==> src/rtl/pwm_cap_pkg.sv <==
// Shared state encoding and default sizing for the PWM capture block.
package pwm_cap_pkg;

  typedef enum logic [1:0] {ARM, HIGH, LOW} pwm_cap_state_t;

  localparam int PWM_CAP_CNT_W      = 16;
  localparam int PWM_CAP_MAX_PERIOD = 1024;
  localparam int PWM_CAP_FILT_LEN   = 3;

endpackage

==> src/rtl/pwm_edge_sync.sv <==
// Synchronises the async PWM pin, optionally glitch-filters it (PWM_CAPTURE_FILTER_EN),
// and produces level plus single-cycle rise/fall pulses.
module pwm_edge_sync
  import pwm_cap_pkg::*;
#(
  parameter int FILT_LEN = PWM_CAP_FILT_LEN
) (
  input  logic clk,
  input  logic rst,
  input  logic pwm_in,
  output logic level,
  output logic rise,
  output logic fall
);

  // Edges stay suppressed until every stage of the level path holds a real pin sample,
  // so a pin already high at reset release is not mistaken for a rise.
  localparam int WARM   = 3 + FILT_LEN;
  localparam int WARM_W = $clog2(WARM + 1);

  logic              r_meta;
  logic              r_sync;
  logic              r_level_d;
  logic [WARM_W-1:0] r_warm;
  logic              w_level;
  logic              w_edge_en;

  always_ff @(posedge clk) begin
    if (!rst) begin
      r_meta    <= 1'b0;
      r_sync    <= 1'b0;
      r_level_d <= 1'b0;
      r_warm    <= '0;
    end else begin
      r_meta    <= pwm_in;
      r_sync    <= r_meta;
      r_level_d <= w_level;
      if (r_warm != WARM_W'(WARM)) r_warm <= r_warm + 1'b1;
    end
  end

`ifdef PWM_CAPTURE_FILTER_EN
  localparam int FILT_CW = $clog2(FILT_LEN + 1);

  logic               r_filt;
  logic [FILT_CW-1:0] r_fcnt;

  always_ff @(posedge clk) begin
    if (!rst) begin
      r_filt <= 1'b0;
      r_fcnt <= '0;
    end else if (r_sync != r_filt) begin
      if (r_fcnt == FILT_CW'(FILT_LEN - 1)) begin
        r_filt <= r_sync;
        r_fcnt <= '0;
      end else begin
        r_fcnt <= r_fcnt + 1'b1;
      end
    end else begin
      r_fcnt <= '0;
    end
  end

  assign w_level = r_filt;
`else
  assign w_level = r_sync;
`endif

  assign w_edge_en = (r_warm == WARM_W'(WARM));
  assign level     = w_level;
  assign rise      = w_edge_en &  w_level & ~r_level_d;
  assign fall      = w_edge_en & ~w_level &  r_level_d;

endmodule

==> src/rtl/pwm_capture.sv <==
// Measures high time and period of an async PWM input, one strobe per period, with a stuck-input
// timeout. Optional glitch filter enabled by defining PWM_CAPTURE_FILTER_EN.
module pwm_capture
  import pwm_cap_pkg::*;
#(
  parameter int CNT_W      = PWM_CAP_CNT_W,
  parameter int MAX_PERIOD = PWM_CAP_MAX_PERIOD,
  parameter int FILT_LEN   = PWM_CAP_FILT_LEN
) (
  input  logic             clk,
  input  logic             rst,
  input  logic             pwm_in,
  output logic             valid_o,
  output logic [CNT_W-1:0] high_time_o,
  output logic [CNT_W-1:0] period_o,
  output logic             timeout_o,
  output logic             level_o
);

  localparam logic [CNT_W-1:0] MAXP = CNT_W'(MAX_PERIOD);
  localparam logic [CNT_W-1:0] ONE  = CNT_W'(1);

  logic w_level;
  logic w_rise;
  logic w_fall;

  pwm_cap_state_t   r_state;
  logic [CNT_W-1:0] r_per;
  logic [CNT_W-1:0] r_hi;
  logic [CNT_W-1:0] r_hold;
  logic             r_valid;
  logic [CNT_W-1:0] r_high_time;
  logic [CNT_W-1:0] r_period;
  logic             r_timeout;

  pwm_edge_sync #(.FILT_LEN(FILT_LEN)) u_edge (
    .clk    (clk),
    .rst    (rst),
    .pwm_in (pwm_in),
    .level  (w_level),
    .rise   (w_rise),
    .fall   (w_fall)
  );

  always_ff @(posedge clk) begin
    if (!rst) begin
      r_state     <= ARM;
      r_per       <= '0;
      r_hi        <= '0;
      r_hold      <= '0;
      r_valid     <= 1'b0;
      r_high_time <= '0;
      r_period    <= '0;
      r_timeout   <= 1'b0;
    end else begin
      r_valid <= 1'b0;
      // A rise always wins over the timeout, even in the cycle the period counter tops out.
      if (w_rise) begin
        if (r_state == LOW) begin
          r_valid     <= 1'b1;
          r_high_time <= r_hold;
          r_period    <= r_per;
          r_timeout   <= 1'b0;
        end
        r_state <= HIGH;
        r_per   <= ONE;
        r_hi    <= ONE;
      end else if (r_per == MAXP) begin
        r_valid     <= 1'b1;
        r_timeout   <= 1'b1;
        r_period    <= MAXP;
        r_high_time <= w_level ? MAXP : '0;
        r_per       <= ONE;
        r_state     <= ARM;
      end else begin
        r_per <= r_per + ONE;
        if (r_state == HIGH) begin
          if (r_hi != MAXP) r_hi <= r_hi + ONE;
          if (w_fall) begin
            r_state <= LOW;
            r_hold  <= r_hi;
          end
        end
      end
    end
  end

  assign valid_o     = r_valid;
  assign high_time_o = r_high_time;
  assign period_o    = r_period;
  assign timeout_o   = r_timeout;
  assign level_o     = w_level;

endmodule

==> config.mk <==
export PLATFORM = asap7
export DESIGN_NAME = pwm_capture
export DESIGN_NICKNAME = d
export VERILOG_FILES = /design/src/rtl/pwm_cap_pkg.sv /design/src/rtl/pwm_edge_sync.sv /design/src/rtl/pwm_capture.sv
export SDC_FILE = /design/constraint.sdc
export NUM_CORES = 1
export LEC_CHECK = 0
export ABC_AREA = 1
export BUFFER_PORTS_ARGS = -buffer_cell BUFx2_ASAP7_75t_R
export CORE_MARGIN = 1
export CORE_UTILIZATION = 42
export CORNER = BC
export DETAILED_ROUTE_END_ITERATION = 10
export SYNTH_ARGS = -nofsm -noshare
export SYNTH_HDL_FRONTEND = slang
export SYNTH_SLANG_ARGS = --single-unit
==> constraint.sdc <==
# times in ps, capacitances in fF
create_clock -name clk -period 413 [get_ports clk]
set_clock_uncertainty 20 [all_clocks]
set_input_delay 61.95 -clock clk [delete_from_list [all_inputs] [get_ports clk]]
set_output_delay 61.95 -clock clk [all_outputs]
set_load 5 [all_outputs]
* Word level (Yosys, flattened, before mapping)
Index checks and enable logic that the tools add are counted.
Operators by class: reductions and logical operators 13, add/sub/neg operators 3, eq/ne operators 8, muxes and demuxes 23, bitwise operators 9
Operators by type and width (number):
- $mux W16 | 6
- $add A16 B1 Y16 const B | 2
- $eq A16 B11 Y1 const B | 1
- $mux W1 | 16
- $ne A16 B11 Y1 const B | 1
- $mux W11 | 1
- $reduce_and A2 Y1 | 3
- $reduce_and A3 Y1 | 2
- $reduce_bool A2 Y1 | 3
- $reduce_bool A3 Y1 | 2
- $not A1 Y1 | 5
- $and A1 B1 Y1 | 4
- $reduce_and A4 Y1 | 1
- $add A3 B1 Y3 const B | 1
- $eq A3 B3 Y1 const B | 1
- $ne A3 B3 Y1 const B | 1
- $reduce_or A3 Y1 | 1
- $eq A2 B1 Y1 const B | 1
- $eq A2 B2 Y1 const B | 1
- $ne A2 B1 Y1 const B | 1
- $ne A2 B2 Y1 const B | 1
- $reduce_or A2 Y1 | 1
Storage, ports and cells: bits in registers 90

* Logic depth before layout (Yosys ltp)
Gate-level depths: netlist of run 1.
depth in word-level cells 7, mapped depth 10, depth with buffers taken out 9

* Hierarchy
From an unflattened synthesis of run 1, not the netlist that was laid out.
Unflattened totals: cells, all modules 566, area total of the unflattened synthesis 70.334 um^2
Modules (own cells, without submodules):
- pwm_capture | cells an instance 540, area an instance 66.412 um^2, times used 1
- pwm_edge_sync | cells an instance 26, area an instance 3.922 um^2, times used 1

* Worst setup path before layout of run 1
OpenSTA, ideal clock, no wires.
path kind register to register, from reg r_per[13], to reg r_hold[10], path buffers 1, library setup time 15.0 ps, data required time 378.0 ps, stages on the path, launching flop included 10, arrival 177.7 ps, slack 200.3 ps, cell sequence DFFHQNx1 -> NAND2x1 -> NOR2x1 -> NAND2x2 -> NOR2x2 -> INVx3 -> NAND2x2 -> BUFx6f -> AOI21x1 -> OA21x2
Between the ends: cells in the longest elaborated chain, start to end 3
RTL lines:
- start, declared | line pwm_capture.sv:28 | logic [CNT_W-1:0] r_per;
- start signal, assigned | line pwm_capture.sv:76 | r_per <= r_per + ONE;
- $eq A16 B11 Y1 | line pwm_capture.sv:68 | end else if (r_per == MAXP) begin
- $not A1 Y1 (no line)
- $reduce_and A4 Y1 (no line)
- end signal, assigned | line pwm_capture.sv:81 | r_hold <= r_hi;
- end, declared | line pwm_capture.sv:30 | logic [CNT_W-1:0] r_hold;
No other way between the ends. A chain may end at the register's enable or synchronous reset.

* Final worst setup path of run 1
from reg u_edge.r_warm[0], to reg r_high_time[12] (netlist: high_time_o[12])
Between the ends: cells in the longest elaborated chain, start to end 5
RTL lines:
- start, declared | line pwm_edge_sync.sv:24 | logic [WARM_W-1:0] r_warm;
- start signal, assigned | line pwm_edge_sync.sv:38 | if (r_warm != WARM_W'(WARM)) r_warm <= r_warm + 1'b1;
- $eq A3 B3 Y1 * | line pwm_edge_sync.sv:69 | assign w_edge_en = (r_warm == WARM_W'(WARM));
- $and A1 B1 Y1 * (2 in series) | line pwm_edge_sync.sv:71 | assign rise = w_edge_en & w_level & ~r_level_d;
- $ne A2 B2 Y1 (no line) or $reduce_bool A2 Y1 (tied branches)
- $reduce_and A2 Y1 (no line)
- end signal, assigned | line pwm_capture.sv:61 | r_high_time <= r_hold;
- end signal, assigned | line pwm_capture.sv:72 | r_high_time <= w_level ? MAXP : '0;
- end, declared | line pwm_capture.sv:32 | logic [CNT_W-1:0] r_high_time;
Mark *: on every way between the ends. The rest lies on a longest branch, timed or not.

==> impl_summary.log, run 1 <==
[metrics] post-synth cell types: 29
[metrics] DRC violation total after the first TritonRoute iteration: 68
[metrics] Bufs on Longest Clock Path: 2
[metrics] Buffers on Ports: 37
[metrics] # rows: 47
[metrics] post-route minimum period: about 300 ps
[metrics] number of nets in the final layout: ~570
[metrics] total DRC errors in the routed layout: 0
[metrics] overall power after layout: 0.617 mW
[metrics] Warnings, synthesis: 1
[metrics] Max Cap Viol: 0
[metrics] Post-CTS Hold Buffers: 0
[metrics] quantity of gates resized following cts: 0
[metrics] total via count in the routed design: about 4,300
[metrics] synthesis-to-layout area growth: 7.70%
[metrics] filler instances: 826
[metrics] I/O pin count: 38
[metrics] Netlist Area Pre-Place: 68.6 µm²
[metrics] area used by sequential logic in the layout: 26.2 µm²
[metrics] Root Driver: BUFx4_ASAP7_75t_R
[metrics] Finished Layout Cells: 668
[metrics] clock latency on the worst-skew pair: ~49 ps
[metrics] Critical Path Slowest Stage Cell: NAND2x2_ASAP7_75t_R
[metrics] CP required: 429 ps
[metrics] number of levels the H-tree was split into: 3
[metrics] wire length of the first global-routing pass: 1900 µm
[metrics] Clock Pin Slew Worst Setup and Hold Paths: 20 ps
[metrics] diode count: 0
[metrics] number of setup buffers added after CTS: 0
[metrics] post-synthesis register bit count: 90
[metrics] number of global-route vias before repair: a little over 4,000
[metrics] net count after synthesis: 550
[metrics] DRT Wirelength: 1150 µm
[metrics] worst-path cell chain: AND3x4, NAND2x2, OAI21x1, NAND2x2, NAND2x1, AOI21x1
[metrics] total of endpoints with negative setup slack in the final report: 0
[metrics] first drt pass iteration count: 4
[metrics] actual transition at the worst max-transition pin: 151 ps
[metrics] largest driver fanout on the critical path: 38
[metrics] biggest cell delay along the critical path: 63 ps
[metrics] Critical R2R Capture: high_time_o[12]$_SDFFE_PN0P_
[metrics] multi-input combinational cell area: 35.5 µm²
[metrics] Static Leak: 45.4 nW
[metrics] arrival time worst endpoint: 319 ps
[metrics] fraction of layout cells with a size suffix above 1: 22.6%
[metrics] worst setup path category: register to register
[metrics] core box area: 162 µm²
[metrics] routed vias/inst: roughly 6.4
[metrics] Reg-to-Reg Start: u_edge.r_warm[0]$_SDFFE_PN0P_
[metrics] dominant cell type by count on the critical path: NAND2x2_ASAP7_75t_R
[metrics] share of the clock period used by the worst path after layout: 73.4%
[metrics] HPWL reported at the end of detailed placement: 834 µm
[metrics] instance count after placement with tap cells included: 651
[metrics] Die Span X: between 10 and 15 µm
[metrics] Die Y: 14.8 µm
[metrics] Critical Path End: high_time_o[12]$_SDFFE_PN0P_
[metrics] worst-case register-to-register setup slack: 110 ps
[metrics] number of buffers created by CTS: 9
[metrics] endpoint class of the critical path: register
[metrics] Relative slew margins: between 50 and 60%
[metrics] largest net degree at the start of global routing: 39
[metrics] GR Util All Layers: 6.80%
[metrics] average detailed-routed wire length per instance: 1.72 µm
[metrics] status: finished, final reports clean
[metrics] total congestion overflow: 0
[metrics] power density relative to cell area: 8360 nW/µm²
[metrics] worst setup path start: u_edge.r_warm[0]$_SDFFE_PN0P_
[metrics] clock sink count: 90
[metrics] number of cells on the worst reg-to-reg path: 6
[metrics] sequential fraction of the synthesis area: a little under two fifths
[metrics] Fmax achieved: 3300 MHz
[metrics] final-layout setup total negative slack: 0 ps
[metrics] Final ANT Viol Nets: 0
[metrics] total count of max-transition violations in the final report: 0
[metrics] Synth Instances: 547
[metrics] hold violation count in the final report: 0
[metrics] setup repair after global routing missed its margin: false
[metrics] CTS tree: built
[metrics] maximum ir drop on the vdd rail: 2040 µV
[metrics] final weighted congestion in routability-driven placement: 0.529
[metrics] initial core utilization: 42.4%
[metrics] Mean Syn Cell Area: 0.125 µm²
[metrics] class of the tightest hold or removal check: input port to register
[metrics] startpoint kind of the worst setup timing path: register
[metrics] Total Die Area: between 200 and 250 µm²
-- logic make-up after synthesis --
logic type	count (synthesis)	share of synthesized area (%)
compound gates	121	19.7
xor+xnor	7	1.66
flops	90	38.3
buf+inv	116	9.95
simple gates	213	30.4
-- placed cells by master, fill, tap and decap left out, drive strengths merged --
cell    instances
XOR2            7
NOR2           58
OA211           2
AND3            9
OA21           30
AND4            5
INV            86
OAI21          12
DFFHQN         90
OR2             1
OR4            30
AOI21          68
NAND2          80
AOI211          1
BUF            57
AND2           17
AO21            8
NOR3            6
NAND3           7
-- synth_stat cells --
library cell | number | area [µm²]
DFFHQNx1_ASAP7_75t_R | 90 | 26.2
NAND2x1_ASAP7_75t_R | 74 | 6.47
XOR2x1_ASAP7_75t_R | 1 | 0.175
NAND3x1_ASAP7_75t_R | 7 | 1.12
INVx3_ASAP7_75t_R | 2 | 0.146
INVx1_ASAP7_75t_R | 80 | 3.50
AOI21x1_ASAP7_75t_R | 68 | 7.93
NOR3x1_ASAP7_75t_R | 6 | 0.962
AO21x1_ASAP7_75t_R | 8 | 0.700
OAI21x1_ASAP7_75t_R | 12 | 1.40
OR4x1_ASAP7_75t_R | 30 | 3.06
AND4x1_ASAP7_75t_R | 5 | 0.510
INVx2_ASAP7_75t_R | 3 | 0.175
AND2x4_ASAP7_75t_R | 2 | 0.292
OR2x2_ASAP7_75t_R | 1 | 0.0875
BUFx2_ASAP7_75t_R | 18 | 1.31
OA211x2_ASAP7_75t_R | 2 | 0.233
NAND2x2_ASAP7_75t_R | 6 | 0.875
XOR2x2_ASAP7_75t_R | 6 | 0.962
AND2x2_ASAP7_75t_R | 15 | 1.31
NOR2x1_ASAP7_75t_R | 55 | 4.81
AOI211x1_ASAP7_75t_R | 1 | 0.175
BUFx4f_ASAP7_75t_R | 1 | 0.117
AND3x1_ASAP7_75t_R | 8 | 0.700
BUFx6f_ASAP7_75t_R | 9 | 1.31
NOR2x2_ASAP7_75t_R | 3 | 0.437
BUFx3_ASAP7_75t_R | 3 | 0.262
OA21x2_ASAP7_75t_R | 30 | 3.06
AND3x4_ASAP7_75t_R | 1 | 0.204
-- worst max-delay path: cells and delay by family, from the launching register on --
family	cells	cell delay, ps
and+or+nand+nor	4	156
DFF	1	49
AOI/OAI and AO/OA	2	42
-- layer usage --
layer	vias up	global-route usage, %	routed length, µm
M1	1786	-	-
M2	2334	17.0	551
M3	123	12.3	510
M4	32	1.37	50
M5	0	2.67	38
M6	0	0	0
M7	-	0	0
-- through the flow --
| stage | utilization, % | hold slack (ps) | setup WS, ps | area [µm²] |
|---|---|---|---|---|
| after floorplan | - | 12.8 | 200 | 68.6 |
| after CTS | 45.6 | 1.17 | 115 | 73.8 |
| after detailed placement | 44.1 | 13.8 | 121 | 71.4 |
| final | 45.7 | 11.2 | 110 | 73.8 |
| after global placement | 44.1 | 14.7 | 126 | 71.4 |
| after global routing | 45.7 | 7.92 | 97.8 | 73.8 |
-- report_power, final --
group	leakage (nW)	internal [mW]	total (mW)	switching, mW
clock	2.09	0.148	0.265	0.116
sequential	14.8	0.328	0.331	0.00281
combinational	28.5	0.00691	0.0213	0.0144
total	45.4	0.484	0.617	0.134
-- cell type report --
type | instances | area share (%)
timing repair buffer | 42 | 4.23
sequential | 90 | 35.5
tap | 94 | 3.71
multi-input combinational | 341 | 48.1
clock inverter | 1 | 0.0987
clock buffer | 15 | 3.16
inverter | 85 | 5.19
-- state kept, by name, summed over array words and instances (netlist names), 2 cells and up --
register       count
high_time_o       16
period_o          16
r_hi              16
r_hold            16
r_per             16
r_state            2
u_edge.r_warm      3
-- worst min-delay path by stage --
stage                     depth (start not counted)                             to  slack [ps]                     start
after floorplan                                   1        u_edge.level$_SDFF_PN0_          13  u_edge.r_meta$_SDFF_PN0_
after global placement                            1        u_edge.level$_SDFF_PN0_          15  u_edge.r_meta$_SDFF_PN0_
after detailed placement                          1        u_edge.level$_SDFF_PN0_          14  u_edge.r_meta$_SDFF_PN0_
after CTS                                         2       u_edge.r_meta$_SDFF_PN0_           1                    pwm_in
after global routing                              2  u_edge.r_warm[1]$_SDFFE_PN0P_           8                       rst
final                                             2  u_edge.r_warm[1]$_SDFFE_PN0P_          11                       rst
(Power assumes the default switching activity.)
==> run 2: changes to the inputs <==
clock period = 260 ps   (was 413 ps; I/O delays follow)
==> impl_summary.log, run 2 (synthesis results as in run 1) <==
[metrics] status: finished, final reports clean
[metrics] global routing M4 resource utilization: 1.73%
[metrics] share of the clock period used by the worst path after layout: between 80% and 90%
[metrics] Clock Pin Slew Worst Setup and Hold Paths: 20 ps
[metrics] clock latency on the worst-skew pair: 50 ps
[metrics] total of endpoints with negative setup slack in the final report: 0
[metrics] setup repair after global routing missed its margin: false
[metrics] Total Die Area: 218 µm²
[metrics] number of nets in the final layout: 593
[metrics] instance count after placement with tap cells included: 668
[metrics] arrival time worst endpoint: 253 ps
[metrics] Bufs on Longest Clock Path: 2
[metrics] maximum ir drop on the vdd rail: 3470 µV
[metrics] Static Leak: 47.9 nW
[metrics] filler instances: approximately 830
[metrics] post-route minimum period: 232 ps
[metrics] power density relative to cell area: 12,100 nW/µm²
[metrics] Die Span X: 14.8 µm
[metrics] first drt pass iteration count: 4
[metrics] highest-count cells in the layout ignoring fill and taps: DFFHQNx1_ASAP7_75t_R (90), INVx1_ASAP7_75t_R (79), NAND2x1_ASAP7_75t_R (74), AOI21x1_ASAP7_75t_R (68), NOR2x1_ASAP7_75t_R (55)
[metrics] HPWL reported at the end of detailed placement: 866 µm
[metrics] Root Driver: BUFx4_ASAP7_75t_R
[metrics] wire length of the first global-routing pass: 1920 µm
[metrics] endpoint class of the critical path: register
[metrics] total congestion overflow: 0
[metrics] M2 usage: around 17%
[metrics] initial core utilization: 42.4%
[metrics] fraction of M3 tracks used by global routing: approximately an eighth
[metrics] routed vias/inst: 6.41
[metrics] startpoint kind of the worst setup timing path: register
[metrics] synthesis-to-layout area growth: 9.76%
[metrics] worst setup path category: register to register
[metrics] GR Util All Layers: 6.90%
[metrics] average detailed-routed wire length per instance: 1.69 µm
[metrics] Final ANT Viol Nets: 0
[metrics] class of the tightest hold or removal check: input port to register
[metrics] number of levels the H-tree was split into: 3
[metrics] CTS tree: built
[metrics] total via count in the routed design: ~4,400
[metrics] total DRC errors in the routed layout: 0
[metrics] global route hottest layer: M2
[metrics] final-layout setup total negative slack: 0 ps
[metrics] actual transition at the worst max-transition pin: 102 ps
[metrics] Fmax achieved: around 4300 MHz
[metrics] fraction of layout cells with a size suffix above 1: between 20% and 30%
[metrics] Finished Layout Cells: just under 700
[metrics] area used by sequential logic in the layout: between 20 and 30 µm²
[metrics] commonest non-fill, non-tap cell in the layout: DFFHQNx1_ASAP7_75t_R
[metrics] Max Cap Viol: 0
[metrics] number of global-route vias before repair: between 4,000 and 5,000
[metrics] DRC violation total after the first TritonRoute iteration: 80
[metrics] I/O pin count: 38
[metrics] largest driver fanout on the critical path: 30
[metrics] total count of max-transition violations in the final report: 0
[metrics] hold violation count in the final report: 0
[metrics] DRT Wirelength: 1170 µm
[metrics] core box area: between 150 and 200 µm²
[metrics] multi-input combinational cell area: between 30 and 40 µm²
[metrics] Die Y: 14.8 µm
[metrics] overall power after layout: 0.912 mW
[metrics] number of cells on the worst reg-to-reg path: 9
[metrics] diode count: 0
[metrics] largest net degree at the start of global routing: 34
[metrics] clock sink count: 90
[metrics] # rows: 47
[metrics] Relative slew margins: slightly below 70%
[metrics] Buffers on Ports: 37
[metrics] final weighted congestion in routability-driven placement: 0.531
[metrics] CP required: between 200 and 300 ps
[metrics] number of buffers created by CTS: 9
[metrics] Worst Hold Depth: 4
==> run 2: final cells by class <==
class | count | share of cell area (%)
tap | 94 | 3.64
sequential | 90 | 34.9
clock inverter | 4 | 0.504
timing repair buffer | 63 | 6.67
clock buffer | 12 | 2.05
inverter | 85 | 5.10
multi-input combinational | 341 | 47.2
==> run 2: critical path, cell delays in order, from the launching register on <==
cell	delay (ps)
DFFHQNx1_ASAP7_75t_R	45
INVx2_ASAP7_75t_R	14
NAND2x1_ASAP7_75t_R	9
NOR2x1_ASAP7_75t_R	9
NAND2x1_ASAP7_75t_R	12
NOR2x2_ASAP7_75t_R	13
INVx3_ASAP7_75t_R	12
NAND2x2_ASAP7_75t_R	46
BUFx3_ASAP7_75t_R	26
OA21x2_ASAP7_75t_R	15
==> run 2: what timing repair did <==
action                    CTS  global route
hold buffers                5             0
hold endpoints to repair    5             0
setup buffers               0             0
gates resized for setup     0             0
==> run 2: where the power goes <==
| group | switching, mW | total (mW) | internal [mW] |
|---|---|---|---|
| Combinational | 0.0240 | 0.0368 | 0.0128 |
| Clock | 0.191 | 0.350 | 0.159 |
| Sequential | 0.00399 | 0.525 | 0.521 |
| Total | 0.219 | 0.912 | 0.693 |
==> run 2: worst paths after layout <==
| kind | slack (ps) | to | start |
|---|---|---|---|
| max | 28 | r_hold[1]$_SDFFE_PN0P_ | r_per[10]$_SDFF_PP0_ |
| max reg2reg | 28 | r_hold[1]$_SDFFE_PN0P_ | r_per[10]$_SDFF_PP0_ |
| min reg2reg | 17 | u_edge.level$_SDFF_PN0_ | u_edge.r_meta$_SDFF_PN0_ |
| min | 8 | u_edge.r_warm[2]$_SDFFE_PN0P_ | rst |
==> run 2: metrics by stage <==
step	hold WS (ps)	worst slack [ps]	cell area, µm²	utilization [%]
2_1_floorplan	12.8	47.3	68.6	-
3_3_place_gp	16.4	27.5	73.0	45.1
3_5_place_dp	16.4	24.8	73.0	45.1
4_1_cts	6.11	26.4	75.2	46.5
5_1_grt	6.29	17.0	75.2	46.5
6_report	7.97	28.4	75.2	46.5
==> run 2: metal layers <==
metal  up-vias  wire, µm
M7           -         0
M6           0         0
M5           0        33
M4          36        80
M3         152       522
M2        2399       530
M1        1829         -
==> run 3: changes to the inputs <==
PLACE_DENSITY = 0.64   (was default)
==> impl_summary.log, run 3 (synthesis results as in run 1) <==
[metrics] worst-case hold slack: 13.0 ps
[metrics] first drt pass iteration count: 4
[metrics] CP required: 281 ps
[metrics] largest driver fanout on the critical path: 30
[metrics] core box area: 162 µm²
[metrics] GR Util All Layers: 6.65%
[metrics] worst setup path category: register to register
[metrics] synthesis-to-layout area growth: 9.74%
[metrics] DRC violation total after the first TritonRoute iteration: 74
[metrics] Finished Layout Cells: 690
[metrics] worst setup path start: r_per[10]$_SDFF_PP0_
[metrics] number of cells on the worst reg-to-reg path: 9
[metrics] commonest non-fill, non-tap cell in the layout: DFFHQNx1_ASAP7_75t_R
[metrics] fraction of layout cells with a size suffix above 1: 25.5%
[metrics] HPWL reported at the end of detailed placement: 841 µm
[metrics] Relative slew margins: between 60% and 70%
[metrics] number of buffers created by CTS: 9
[metrics] I/O pin count: 38
[metrics] multi-input combinational cell area: 35.5 µm²
[metrics] hold violation count in the final report: 0
[metrics] instance count after placement with tap cells included: 668
[metrics] Worst Hold Depth: 4
[metrics] total congestion overflow: 0
[metrics] class of the tightest hold or removal check: input port to register
[metrics] actual transition at the worst max-transition pin: 103 ps
[metrics] final weighted congestion in routability-driven placement: 0.544
[metrics] beginning of the worst hold path: rst
[metrics] Bufs on Longest Clock Path: 2
[metrics] initial core utilization: 42.4%
[metrics] power density relative to cell area: 12,000 nW/µm²
[metrics] endpoint class of the critical path: register
[metrics] clock sink count: 90
[metrics] setup repair after global routing missed its margin: false
[metrics] # rows: 47
[metrics] Static Leak: 47.7 nW
[metrics] Clock Pin Slew Worst Setup and Hold Paths: 20 ps
[metrics] area used by sequential logic in the layout: 26.2 µm²
[metrics] highest-count cells in the layout ignoring fill and taps: DFFHQNx1_ASAP7_75t_R (90), INVx1_ASAP7_75t_R (79), NAND2x1_ASAP7_75t_R (74), AOI21x1_ASAP7_75t_R (68), NOR2x1_ASAP7_75t_R (55)
[metrics] total count of max-transition violations in the final report: 0
[metrics] Fmax achieved: 4230 MHz
[metrics] DRT Wirelength: 1140 µm
[metrics] total DRC errors in the routed layout: 0
[metrics] final-layout setup total negative slack: 0 ps
[metrics] Total Die Area: approximately 220 µm²
[metrics] Buffers on Ports: 37
[metrics] post-route minimum period: between 200 and 250 ps
[metrics] number of levels the H-tree was split into: 3
[metrics] diode count: 0
[metrics] arrival time worst endpoint: 257 ps
[metrics] maximum ir drop on the vdd rail: 2980 µV
[metrics] filler instances: 863
[metrics] clock latency on the worst-skew pair: 49 ps
[metrics] number of nets in the final layout: 594
[metrics] average detailed-routed wire length per instance: around 1.7 µm
[metrics] status: finished, final reports clean
[metrics] share of the clock period used by the worst path after layout: 90.9%
[metrics] Reg-to-Reg Start: r_per[10]$_SDFF_PP0_
[metrics] Finished Core Util: a little under half
[metrics] CTS tree: built
[metrics] number of global-route vias before repair: 4,137
[metrics] Die Y: 14.8 µm
[metrics] total of endpoints with negative setup slack in the final report: 0
[metrics] routed vias/inst: 6.30
[metrics] Final ANT Viol Nets: 0
[metrics] largest net degree at the start of global routing: 34
[metrics] Die Span X: 14.8 µm
[metrics] wire length of the first global-routing pass: between 1500 and 2000 µm
[metrics] startpoint kind of the worst setup timing path: register
[metrics] Max Cap Viol: 0
[metrics] total via count in the routed design: 4,345
[metrics] Root Driver: BUFx4_ASAP7_75t_R
==> run 3: cell types whose count changed in the layout (fill, tap and decap cells not counted) <==
cell and change:
BUFx12_ASAP7_75t_R +2, BUFx4f_ASAP7_75t_R +1, BUFx24_ASAP7_75t_R -1, INVx3_ASAP7_75t_R +1, INVx6_ASAP7_75t_R -2
==> run 3: worst max-delay path: stages (launching register included) <==
cell and delay (ps):
DFFHQNx1_ASAP7_75t_R 44, INVx2_ASAP7_75t_R 14, NAND2x1_ASAP7_75t_R 9, NOR2x1_ASAP7_75t_R 9
NAND2x1_ASAP7_75t_R 12, NOR2x2_ASAP7_75t_R 13, INVx3_ASAP7_75t_R 12, NAND2x2_ASAP7_75t_R 47
BUFx3_ASAP7_75t_R 27, OA21x2_ASAP7_75t_R 15
==> run 3: power by group <==
group,internal (mW),leakage (nW),switching (mW),total [mW]
Clock,0.159,1.46,0.180,0.339
Sequential,0.522,14.8,0.00386,0.526
Combinational,0.0133,31.4,0.0243,0.0376
==> run 3: timing repair <==
item                                    in CTS  in global routing
hold buffers                                 6                  0
setup buffers                                0                  0
endpoints found under the setup margin       0                  0
gates resized for setup                      0                  0
hold endpoints to repair                     8                  0
==> run 3: final cells by class <==
| cell class | count | area share [%] |
|---|---|---|
| clock inverter | 3 | 0.291 |
| timing repair buffer | 64 | 6.76 |
| tap | 94 | 3.64 |
| inverter | 85 | 5.10 |
| clock buffer | 13 | 2.15 |
| multi-input combinational | 341 | 47.2 |
| sequential | 90 | 34.9 |
==> run 3: metrics by stage <==
stage               cell area (µm²)  setup WS (ps)  total power [mW]
floorplan                      68.6           47.3             0.579
global placement               73.0           26.7             0.582
detailed placement             73.0           23.0             0.582
CTS                            75.2           25.3             0.908
global route                   75.2           13.3             0.923
finish                         75.2           23.7             0.902
==> run 3: routing by layer <==
metal | vias to the layer above | wire length, µm | global-route usage (%)
M7 | - | 0 | 0
M3 | 147 | 520 | 12.6
M1 | 1831 | - | -
M4 | 37 | 68 | 1.48
M2 | 2330 | 511 | 16.1
M5 | 0 | 40 | 2.42
M6 | 0 | 0 | 0
==> run 3: worst paths after layout <==
check	end	slack, ps
max reg2reg	r_hold[14]$_SDFFE_PN0P_	24
min	u_edge.r_warm[0]$_SDFFE_PN0P_	13
max	r_hold[14]$_SDFFE_PN0P_	24
min reg2reg	u_edge.level$_SDFF_PN0_	15
